==> config.mk <==
export PLATFORM = ihp-sg13g2
export DESIGN_NAME = reorder_buffer_n
export DESIGN_NICKNAME = d
export VERILOG_FILES = /design/src/rtl/reorder_buffer_n_pkg.sv /design/src/rtl/reorder_buffer_n.sv
export SDC_FILE = /design/constraint.sdc
export NUM_CORES = 2
export LEC_CHECK = 0
export BUFFER_PORTS_ARGS = -buffer_cell sg13g2_buf_2
export CAP_MARGIN = 0
export CORE_ASPECT_RATIO = 1.4
export CORE_MARGIN = 17
export CORE_UTILIZATION = 65
export DETAILED_ROUTE_END_ITERATION = 12
export PLACE_DENSITY = 0.93
export SLEW_MARGIN = 0
export SYNTH_ARGS = -nofsm -noshare
export SYNTH_HDL_FRONTEND = slang
export SYNTH_SLANG_ARGS = --single-unit
export TNS_END_PERCENT = 30
==> constraint.sdc <==
create_clock -name clk -period 3.9 [get_ports clk]
set_clock_uncertainty 0.2 [all_clocks]
set_input_delay 0 -clock clk [delete_from_list [all_inputs] [get_ports clk]]
set_output_delay 0 -clock clk [all_outputs]
set_load 0.01 [all_outputs]
==> src/rtl/reorder_buffer_n_pkg.sv <==
`default_nettype none
// ============================================================================
// Module   : reorder_buffer_n_pkg
// Desc     : Shared widths, entry/retire record types and helpers for the ROB.
// Revision : 1.0 - initial release
// ============================================================================
package reorder_buffer_n_pkg;

    parameter int ROB_SIZE_BITS = 4;
    parameter int PREG_BITS     = 6;

    typedef struct packed {
        logic                 valid;
        logic                 done;
        logic                 has_dest;
        logic [PREG_BITS-1:0] dest_preg;
        logic [PREG_BITS-1:0] dest_old_preg;
        logic [31:0]          pc;
    } robEntryStruct;

    typedef struct packed {
        logic                 valid;
        logic [PREG_BITS-1:0] dest_preg;
        logic [PREG_BITS-1:0] dest_old_preg;
        logic                 has_dest;
        logic [31:0]          pc;
    } robRetireStruct;

    function automatic int unsigned f_popcount(input logic [31:0] v);
        int unsigned n;
        n = 0;
        for (int i = 0; i < 32; i++) begin
            n = n + 32'(v[i]);
        end
        return n;
    endfunction

endpackage
`default_nettype wire

==> src/rtl/reorder_buffer_n.sv <==
`default_nettype none
// ============================================================================
// Module   : reorder_buffer_n
// Desc     : Circular in-order-retire reorder buffer, multi-lane dispatch,
//            multi-port completion and multi-lane retire with full flush.
// Revision : 1.0 - initial release
// ============================================================================
module reorder_buffer_n #(
    parameter int ROB_SIZE_BITS = reorder_buffer_n_pkg::ROB_SIZE_BITS,
    parameter int DISP_W        = 2,
    parameter int RET_W         = 2,
    parameter int CMPL_W        = 3,
    parameter int PREG_BITS     = reorder_buffer_n_pkg::PREG_BITS
) (
    input  logic                            clk,
    input  logic                            reset,
    input  logic [DISP_W-1:0]               disp_valid,
    input  logic [DISP_W*PREG_BITS-1:0]     disp_dest_preg,
    input  logic [DISP_W*PREG_BITS-1:0]     disp_dest_old_preg,
    input  logic [DISP_W-1:0]               disp_has_dest,
    input  logic [DISP_W*32-1:0]            disp_pc,
    output logic                            disp_ready,
    output logic [DISP_W*ROB_SIZE_BITS-1:0] disp_rob_num,
    input  logic [CMPL_W-1:0]               cmpl_valid,
    input  logic [CMPL_W*ROB_SIZE_BITS-1:0] cmpl_rob_num,
    input  logic                            flush,
    output logic [RET_W-1:0]                ret_valid,
    output logic [RET_W*PREG_BITS-1:0]      ret_dest_preg,
    output logic [RET_W*PREG_BITS-1:0]      ret_dest_old_preg,
    output logic [RET_W-1:0]                ret_has_dest,
    output logic [RET_W*32-1:0]             ret_pc,
    output logic [ROB_SIZE_BITS:0]          count,
    output logic                            empty,
    output logic                            full
);
    import reorder_buffer_n_pkg::*;

    localparam int                   C_DEPTH_N = 1 << ROB_SIZE_BITS;
    localparam int                   C_CNT_W   = ROB_SIZE_BITS + 1;
    localparam logic [C_CNT_W-1:0]   C_DEPTH   = C_CNT_W'(C_DEPTH_N);

    logic [C_DEPTH_N-1:0]     valid_q;
    logic [C_DEPTH_N-1:0]     done_q;
    logic [C_DEPTH_N-1:0]     has_dest_q;
    logic [PREG_BITS-1:0]     dest_preg_q     [C_DEPTH_N];
    logic [PREG_BITS-1:0]     dest_old_preg_q [C_DEPTH_N];
    logic [31:0]              pc_q            [C_DEPTH_N];

    logic [ROB_SIZE_BITS-1:0] head_q, head_d;
    logic [ROB_SIZE_BITS-1:0] tail_q, tail_d;
    logic [C_CNT_W-1:0]       count_q, count_d;
    logic [C_CNT_W-1:0]       w_n_disp, w_n_ret;

    // Space check ignores same-cycle retires so accept depends only on state.
    assign disp_ready = (C_DEPTH - count_q) >= C_CNT_W'(DISP_W);
    assign count      = count_q;
    assign empty      = (count_q == '0);
    assign full       = (count_q == C_DEPTH);

    for (genvar i = 0; i < DISP_W; i++) begin : g_disp_tag
        assign disp_rob_num[i*ROB_SIZE_BITS +: ROB_SIZE_BITS] = tail_q + ROB_SIZE_BITS'(i);
    end

    for (genvar j = 0; j < RET_W; j++) begin : g_ret
        logic [ROB_SIZE_BITS-1:0] w_idx;
        logic                     w_ok;

        assign w_idx = head_q + ROB_SIZE_BITS'(j);

        // Lane j retires only if every entry from head through head+j is done.
        always_comb begin
            w_ok = count_q > C_CNT_W'(j);
            for (int k = 0; k <= j; k++) begin
                w_ok = w_ok & valid_q[head_q + ROB_SIZE_BITS'(k)]
                            & done_q[head_q + ROB_SIZE_BITS'(k)];
            end
        end

        assign ret_valid[j] = w_ok & ~flush;
        assign ret_dest_preg[j*PREG_BITS +: PREG_BITS]     = ret_valid[j] ? dest_preg_q[w_idx]     : '0;
        assign ret_dest_old_preg[j*PREG_BITS +: PREG_BITS] = ret_valid[j] ? dest_old_preg_q[w_idx] : '0;
        assign ret_has_dest[j]                             = ret_valid[j] & has_dest_q[w_idx];
        assign ret_pc[j*32 +: 32]                          = ret_valid[j] ? pc_q[w_idx]            : '0;
    end

    always_comb begin
        w_n_ret  = C_CNT_W'(f_popcount(32'(ret_valid)));
        w_n_disp = disp_ready ? C_CNT_W'(f_popcount(32'(disp_valid))) : '0;
        head_d   = head_q + ROB_SIZE_BITS'(w_n_ret);
        tail_d   = tail_q + ROB_SIZE_BITS'(w_n_disp);
        count_d  = count_q + w_n_disp - w_n_ret;
    end

    always_ff @(posedge clk) begin
        if (reset || flush) begin
            valid_q <= '0;
            done_q  <= '0;
            head_q  <= '0;
            tail_q  <= '0;
            count_q <= '0;
        end else begin
            for (int p = 0; p < CMPL_W; p++) begin
                if (cmpl_valid[p] && valid_q[cmpl_rob_num[p*ROB_SIZE_BITS +: ROB_SIZE_BITS]]) begin
                    done_q[cmpl_rob_num[p*ROB_SIZE_BITS +: ROB_SIZE_BITS]] <= 1'b1;
                end
            end
            for (int j = 0; j < RET_W; j++) begin
                if (ret_valid[j]) begin
                    valid_q[head_q + ROB_SIZE_BITS'(j)] <= 1'b0;
                    done_q[head_q + ROB_SIZE_BITS'(j)]  <= 1'b0;
                end
            end
            // Slots tail..tail+DISP_W-1 are free whenever disp_ready is high.
            if (disp_ready) begin
                for (int i = 0; i < DISP_W; i++) begin
                    if (disp_valid[i]) begin
                        valid_q[tail_q + ROB_SIZE_BITS'(i)]         <= 1'b1;
                        done_q[tail_q + ROB_SIZE_BITS'(i)]          <= 1'b0;
                        has_dest_q[tail_q + ROB_SIZE_BITS'(i)]      <= disp_has_dest[i];
                        dest_preg_q[tail_q + ROB_SIZE_BITS'(i)]     <= disp_dest_preg[i*PREG_BITS +: PREG_BITS];
                        dest_old_preg_q[tail_q + ROB_SIZE_BITS'(i)] <= disp_dest_old_preg[i*PREG_BITS +: PREG_BITS];
                        pc_q[tail_q + ROB_SIZE_BITS'(i)]            <= disp_pc[i*32 +: 32];
                    end
                end
            end
            head_q  <= head_d;
            tail_q  <= tail_d;
            count_q <= count_d;
        end
    end

endmodule
`default_nettype wire

# --- Word level (Yosys, flattened, before mapping) ---
# Memory sizes are Yosys's and may differ from the RTL's. A register that Yosys moved wholly into a read port is not among the register bits.
# Index checks and enable logic that the tools add are counted.
totals:
  wordCells: 156
  out_inout_bits: 108
  n_memories: 3
  reg_bits: 61
  mem_bits_rw: 704
  in_bits: 110
memory_table:
  columns: ["memory", "words", "word_bits", "rd", "rd_clocked_by_memory_dff", "write_ports", "line", "rtl"]
  rows:
  - ["pc_q", 16, 32, 2, 1, 2, "reorder_buffer_n.sv:47", "logic [31:0] pc_q [C_DEPTH_N];"]
  - ["dest_old_preg_q", 16, 6, 2, 1, 2, "reorder_buffer_n.sv:46", "logic [PREG_BITS-1:0] dest_old_preg_q [C_DEPTH_N];"]
  - ["dest_preg_q", 16, 6, 2, 1, 2, "reorder_buffer_n.sv:45", "logic [PREG_BITS-1:0] dest_preg_q [C_DEPTH_N];"]
op_classes:
  eq_ne: 1
  mux: 80
  reduce_logical: 13
  order_cmp: 17
  addsub: 9
  bitwise_logic: 27
ops:
  columns: ["operator", "n"]
  rows:
  - ["$mux W16", 28]
  - ["$and A16 B16 Y16", 6]
  - ["$or A16 B16 Y16", 5]
  - ["$mux W32", 2]
  - ["$not A16 Y16", 4]
  - ["$bmux W1 S4", 9]
  - ["$lt A4 B5 Y1 const B", 7]
  - ["$bwmux W16", 2]
  - ["$demux W1 S4", 7]
  - ["$ge A4 B1 Y1 const B", 7]
  - ["$mux W1", 24]
  - ["$mux W6", 4]
  - ["$mux W4", 3]
  - ["$and A1 B1 Y1", 10]
  - ["$gt A5 B1 Y1 const B", 2]
  - ["$logic_and A1 B1 Y1", 10]
  - ["$add A4 B1 Y4 const B", 2]
  - ["$add A4 B2 Y4", 2]
  - ["$add A5 B2 Y5", 1]
  - ["$eq A5 B5 Y1 const B", 1]
  - ["$ge A5 B2 Y1 const B", 1]
  - ["$logic_not A5 Y1", 1]
  - ["$sub A5 B2 Y5", 1]
  - ["$sub A5 B5 Y5 const A", 1]
  - ["5 further kinds", 7]

# --- Depth between registers and ports, before layout ---
logic_depth:
  depth_word: 26
  mapped_depth: 17
  ltp_nobuf: 11

# --- Least setup slack after synthesis ---
# OpenSTA, ideal clock, no wires.
synth_path:
  path_kind: "reg2reg"
  from: "register head_q[0]"
  to: "register count_q[4], in the netlist count[4]"
  setup_ns: 0.118
  synth_period_minus_slack_ns: 1.938
  t_required_ns: 3.582
  path_stages_with_launch: 14
  n_path_buf: 5
  slack_ns: 1.962
  arrival_ns: 1.620
  path_cell_list: "dfrbpq_1 buf_8 inv_4 buf_16 mux4_1 or4_1 and4_1 buf_8 buf_16 or3_1 a221oi_1 buf_2 mux2_2 mux2_1"
synth_via:
  elab_chain_cells: 9
  elab_cells_between_ends: 19
  cone_classes: "3 x add/sub; 8 x mux; 8 x bitwise"
synth_lines:
  columns: ["item", "line", "rtl"]
  rows:
  - ["from (decl)", "reorder_buffer_n.sv:49", "logic [ROB_SIZE_BITS-1:0] head_q, head_d;"]
  - ["from (signal assigned)", "reorder_buffer_n.sv:98", "head_q <= '0;"]
  - ["from (signal assigned)", "reorder_buffer_n.sv:126", "head_q <= head_d;"]
  - ["parallel branches: the longest is 7 deep, another holds $add A4 B1 Y4", null, null]
  - ["$add A1 B1 Y2 *", "reorder_buffer_n_pkg.sv:33", "n = n + 32'(v[i]);"]
  - ["$sub A5 B2 Y5 *", "reorder_buffer_n.sv:91", "count_d = count_q + w_n_disp - w_n_ret;"]
  - ["to (signal assigned)", "reorder_buffer_n.sv:128", "count_q <= count_d;"]
  - ["to (decl)", "reorder_buffer_n.sv:51", "logic [C_CNT_W-1:0] count_q, count_d;"]
# Mark *: on every way between the ends. The select of a mux whose other input is x is not followed.
# A chain may end at the register's enable or synchronous reset.

==> flow_metrics.env <==
export IMPL_period_needed_ns=3.83
export IMPL_fin_nets=7218
export IMPL_reg2reg_slack_ns=0.07
export IMPL_grt_pass1_vias=54700
export IMPL_use_metal4_pct=14.7
export IMPL_worstPathMaxFanout=8
export IMPL_cts_buffers=113
export IMPL_p_leak_uw=3.07
export IMPL_yosys_area_top_type_share_pct=40.1
export IMPL_reg2regPathDepth=11
export IMPL_viasPerCell=8.45
export IMPL_cts_hold_buf=201
export IMPL_drtAntennaViolNets=0
export IMPL_drt_iter0_drc=10100
export IMPL_syn_avg_cell_area_sq_um=16.5
export IMPL_hold_start="disp_pc[13]"
export IMPL_setup_tns_ns=0
export IMPL_status="complete, but fails checks"
export IMPL_finalCritPeriodShare_pct=98.1
export IMPL_slew_headroom_pct=53.3
export IMPL_required_ns=3.95
export IMPL_synth_area_top_cells="dfrbpq_1, mux4_1, a21oi_1"
export IMPL_slew_violations=0
export IMPL_end_kind="flop"
export IMPL_dieArea_sq_um=171000
export IMPL_min_to="pc_q[14][13]"
export IMPL_drv_fanout=1
export IMPL_die_w_um=355
export IMPL_ir_worst_vdd_uv=6960
export IMPL_diodes=0
export IMPL_cts_setup_buffers=0
export IMPL_holdPathStages=4
export IMPL_violations="max-fanout violations"
export IMPL_antenna_found_initial=0
export IMPL_cts_max_level=4
export IMPL_syn_to_final_growth_pct=15.8
export IMPL_path_class="reg2reg"
export IMPL_hold_viol_final=0
export IMPL_die_h_um=483
export IMPL_hp_class="in2reg"
export IMPL_cts_resized=0
export IMPL_metal3_usage_pct=32.5
export IMPL_rsz0062_at_grt="false"
export IMPL_fill_cells=4927
export IMPL_netlist_instances=5684
export IMPL_cts_tree="built"
export IMPL_setup_violations=0
export IMPL_worst_pin_slew_ns=1.17
export IMPL_drc=0
export IMPL_grt_ovfl_total=0
export IMPL_use_metal2_pct=55.2
export IMPL_post_route_util_pct=75.8
export IMPL_clk_path_buf_depth=3
export IMPL_synth_distinct_cells=47
export IMPL_synth_seq_cells=765
export IMPL_clkLatencyLatePin_ns=0.36
export IMPL_clock_sink_count=765
export IMPL_cap_violations=0
export IMPL_route_detailed_wl_per_inst_um=47.8
export IMPL_timing_rr_start="tail_q[1]"
export IMPL_preCtsSetupSlack_ns=0.965
export IMPL_io_buffers=217
export IMPL_clk_pin_slew_ns=0.03
export IMPL_drt_wl_total_um=340000
export IMPL_synth_top_area_cell="dfrbpq_1"
export IMPL_yosysSeqAreaShare_pct=40.1
export IMPL_core_sq_um=143000
export IMPL_pin_count=218
export IMPL_critical_path_reg2reg_endpoint="pc_q[4][22]"
export IMPL_fmax_mhz=261
export IMPL_row_count=118
export IMPL_drive_gt1_share_pct=5.61
export IMPL_startpoint_type="flop"
export IMPL_setup_slack_ns=0.0730
export IMPL_dr_total_vias=60000
export IMPL_dp_hpwl_um=209000
export IMPL_ys_warn_count=1
export IMPL_p_per_area_nw_per_um2=194
export IMPL_clock_root_buffer="buf_16"
export IMPL_syn_area_sq_um=93500
export IMPL_grt_start_max_net_pins=17
export IMPL_crit_arrival_ns=3.88
export IMPL_grt_pass1_wl_um=479000
export IMPL_top_usage_layer="Metal2"
export IMPL_start_util_pct=65.5
export IMPL_gp_congestion=0.595
export IMPL_gr_usage_all_layers_pct=24.9
export IMPL_drt_pass1_iter_count=6
export IMPL_num_tap_cells=0
[cell families (layout without fill, tap and decap cells)]
kind of cell	after synthesis	after routing	synth area share [%]
AND/OR/NAND/NOR	1915	1915	17.0
AO/OA/AOI/OAI	1732	1732	17.3
buffers and inverters	806	1465	8.61
flip-flops	765	765	40.1
multiplexers	448	448	16.7
XOR/XNOR	17	17	0.264
other	1	765	0.00776
[routing by layer]
metal   vias up  routed length [um]  share of wire (%)
Metal1    22900                   -                  -
Metal2    26800              120000                 35
Metal3     9289              122000                 36
Metal4     1024               89000                 26
Metal5        -                7960                2.3
[worst max-delay path by stage]
| stage | start | endpoint | slack [ns] |
|---|---|---|---|
| after floorplan | head_q[0] | count[4] | 1.96 |
| after global placement | count[1] | pc_q[2][1] | 1.02 |
| after detailed placement | head_q[0] | valid_q[4] | 0.97 |
| after CTS | count[1] | dest_old_preg_q[11][2] | 0.39 |
| after global routing | tail_q[1] | pc_q[4][22] | 0.1 |
| final | tail_q[1] | pc_q[4][22] | 0.07 |
[registers in the layout (all words and copies together) (netlist names)]
signal           count
pc_q               512
has_dest_q          16
tail_q               4
count                5
dest_old_preg_q     96
dest_preg_q         96
valid_q             16
done_q              16
head_q               4
[critical path, stage by stage, from the launching register on]
cell	delay [ns]
dfrbpq_1	0.18
buf_1	0.21
buf_1	0.22
nand3_1	0.27
nor3_1	0.90
buf_4	0.43
buf_1	0.21
nor2b_1	0.09
a21oi_1	0.08
dlygate4sd3_1	0.39
a21oi_1	0.09
dlygate4sd3_1	0.42
[per-stage QoR]
| stage | total power (uW) | instance area, sq um | instances | hold slack, ns |
|---|---|---|---|---|
| global placement | 13600 | 99800 | 6790 | 0.0137 |
| floorplan | 13200 | 99100 | 6448 | -0.0272 |
| global route | 21200 | 108000 | 7107 | 0.00807 |
| detailed placement | 13700 | 99800 | 6790 | 0.0228 |
| CTS | 20500 | 108000 | 7105 | 0.00699 |
| finish | 21000 | 108000 | 7107 | 0.0806 |
[cells in the mapped netlist, drive strengths merged]
cell and count:
nor3 33, nand4 4, nor4 7, or4 1, mux2 71, nor2b 64
a22oi 68, o21ai 465, and4 6, nand2 533, a21o 17, or3 8
or2 8, inv 41, dfrbpq 765, nand3b 9, nand3 36, nor2 428
xnor2 13, a221oi 57, tiehi 1, xor2 4, nand2b 22, mux4 377
and3 7, a21oi 1125, buf 765, and2 749
[cell type report]
cell class	count	area, sq um	area share (%)
clock buffers	114	5150	4.76
inverters	41	272	0.251
flip-flops and latches	765	37500	34.6
repair buffers	1310	11900	11.0
multi-input cells	4112	48000	44.3
tie cells	765	5550	5.13
[cell usage in the layout (no fill, tap or decap), drive strengths merged]
master       instances
nand4                4
a21oi             1125
nor4                 7
and3                 7
nor2b               64
tiehi              765
dfrbpq             765
and4                 6
or3                  8
a21o                17
nand2b              22
inv                 41
xor2                 4
dlygate4sd3        203
nor2               428
mux4               377
and2               749
a22oi               68
mux2                71
or2                  8
nand3b               9
nor3                33
o21ai              465
xnor2               13
buf               1221
a221oi              57
nand2              533
nand3               36
or4                  1
[report_power, final]
group | switching [uW] | internal (uW)
Combinational | 1160 | 901
Sequential | 528 | 11600
Clock | 2580 | 4230
Total | 4260 | 16700
No activity file was read; power rests on OpenSTA's default activity.
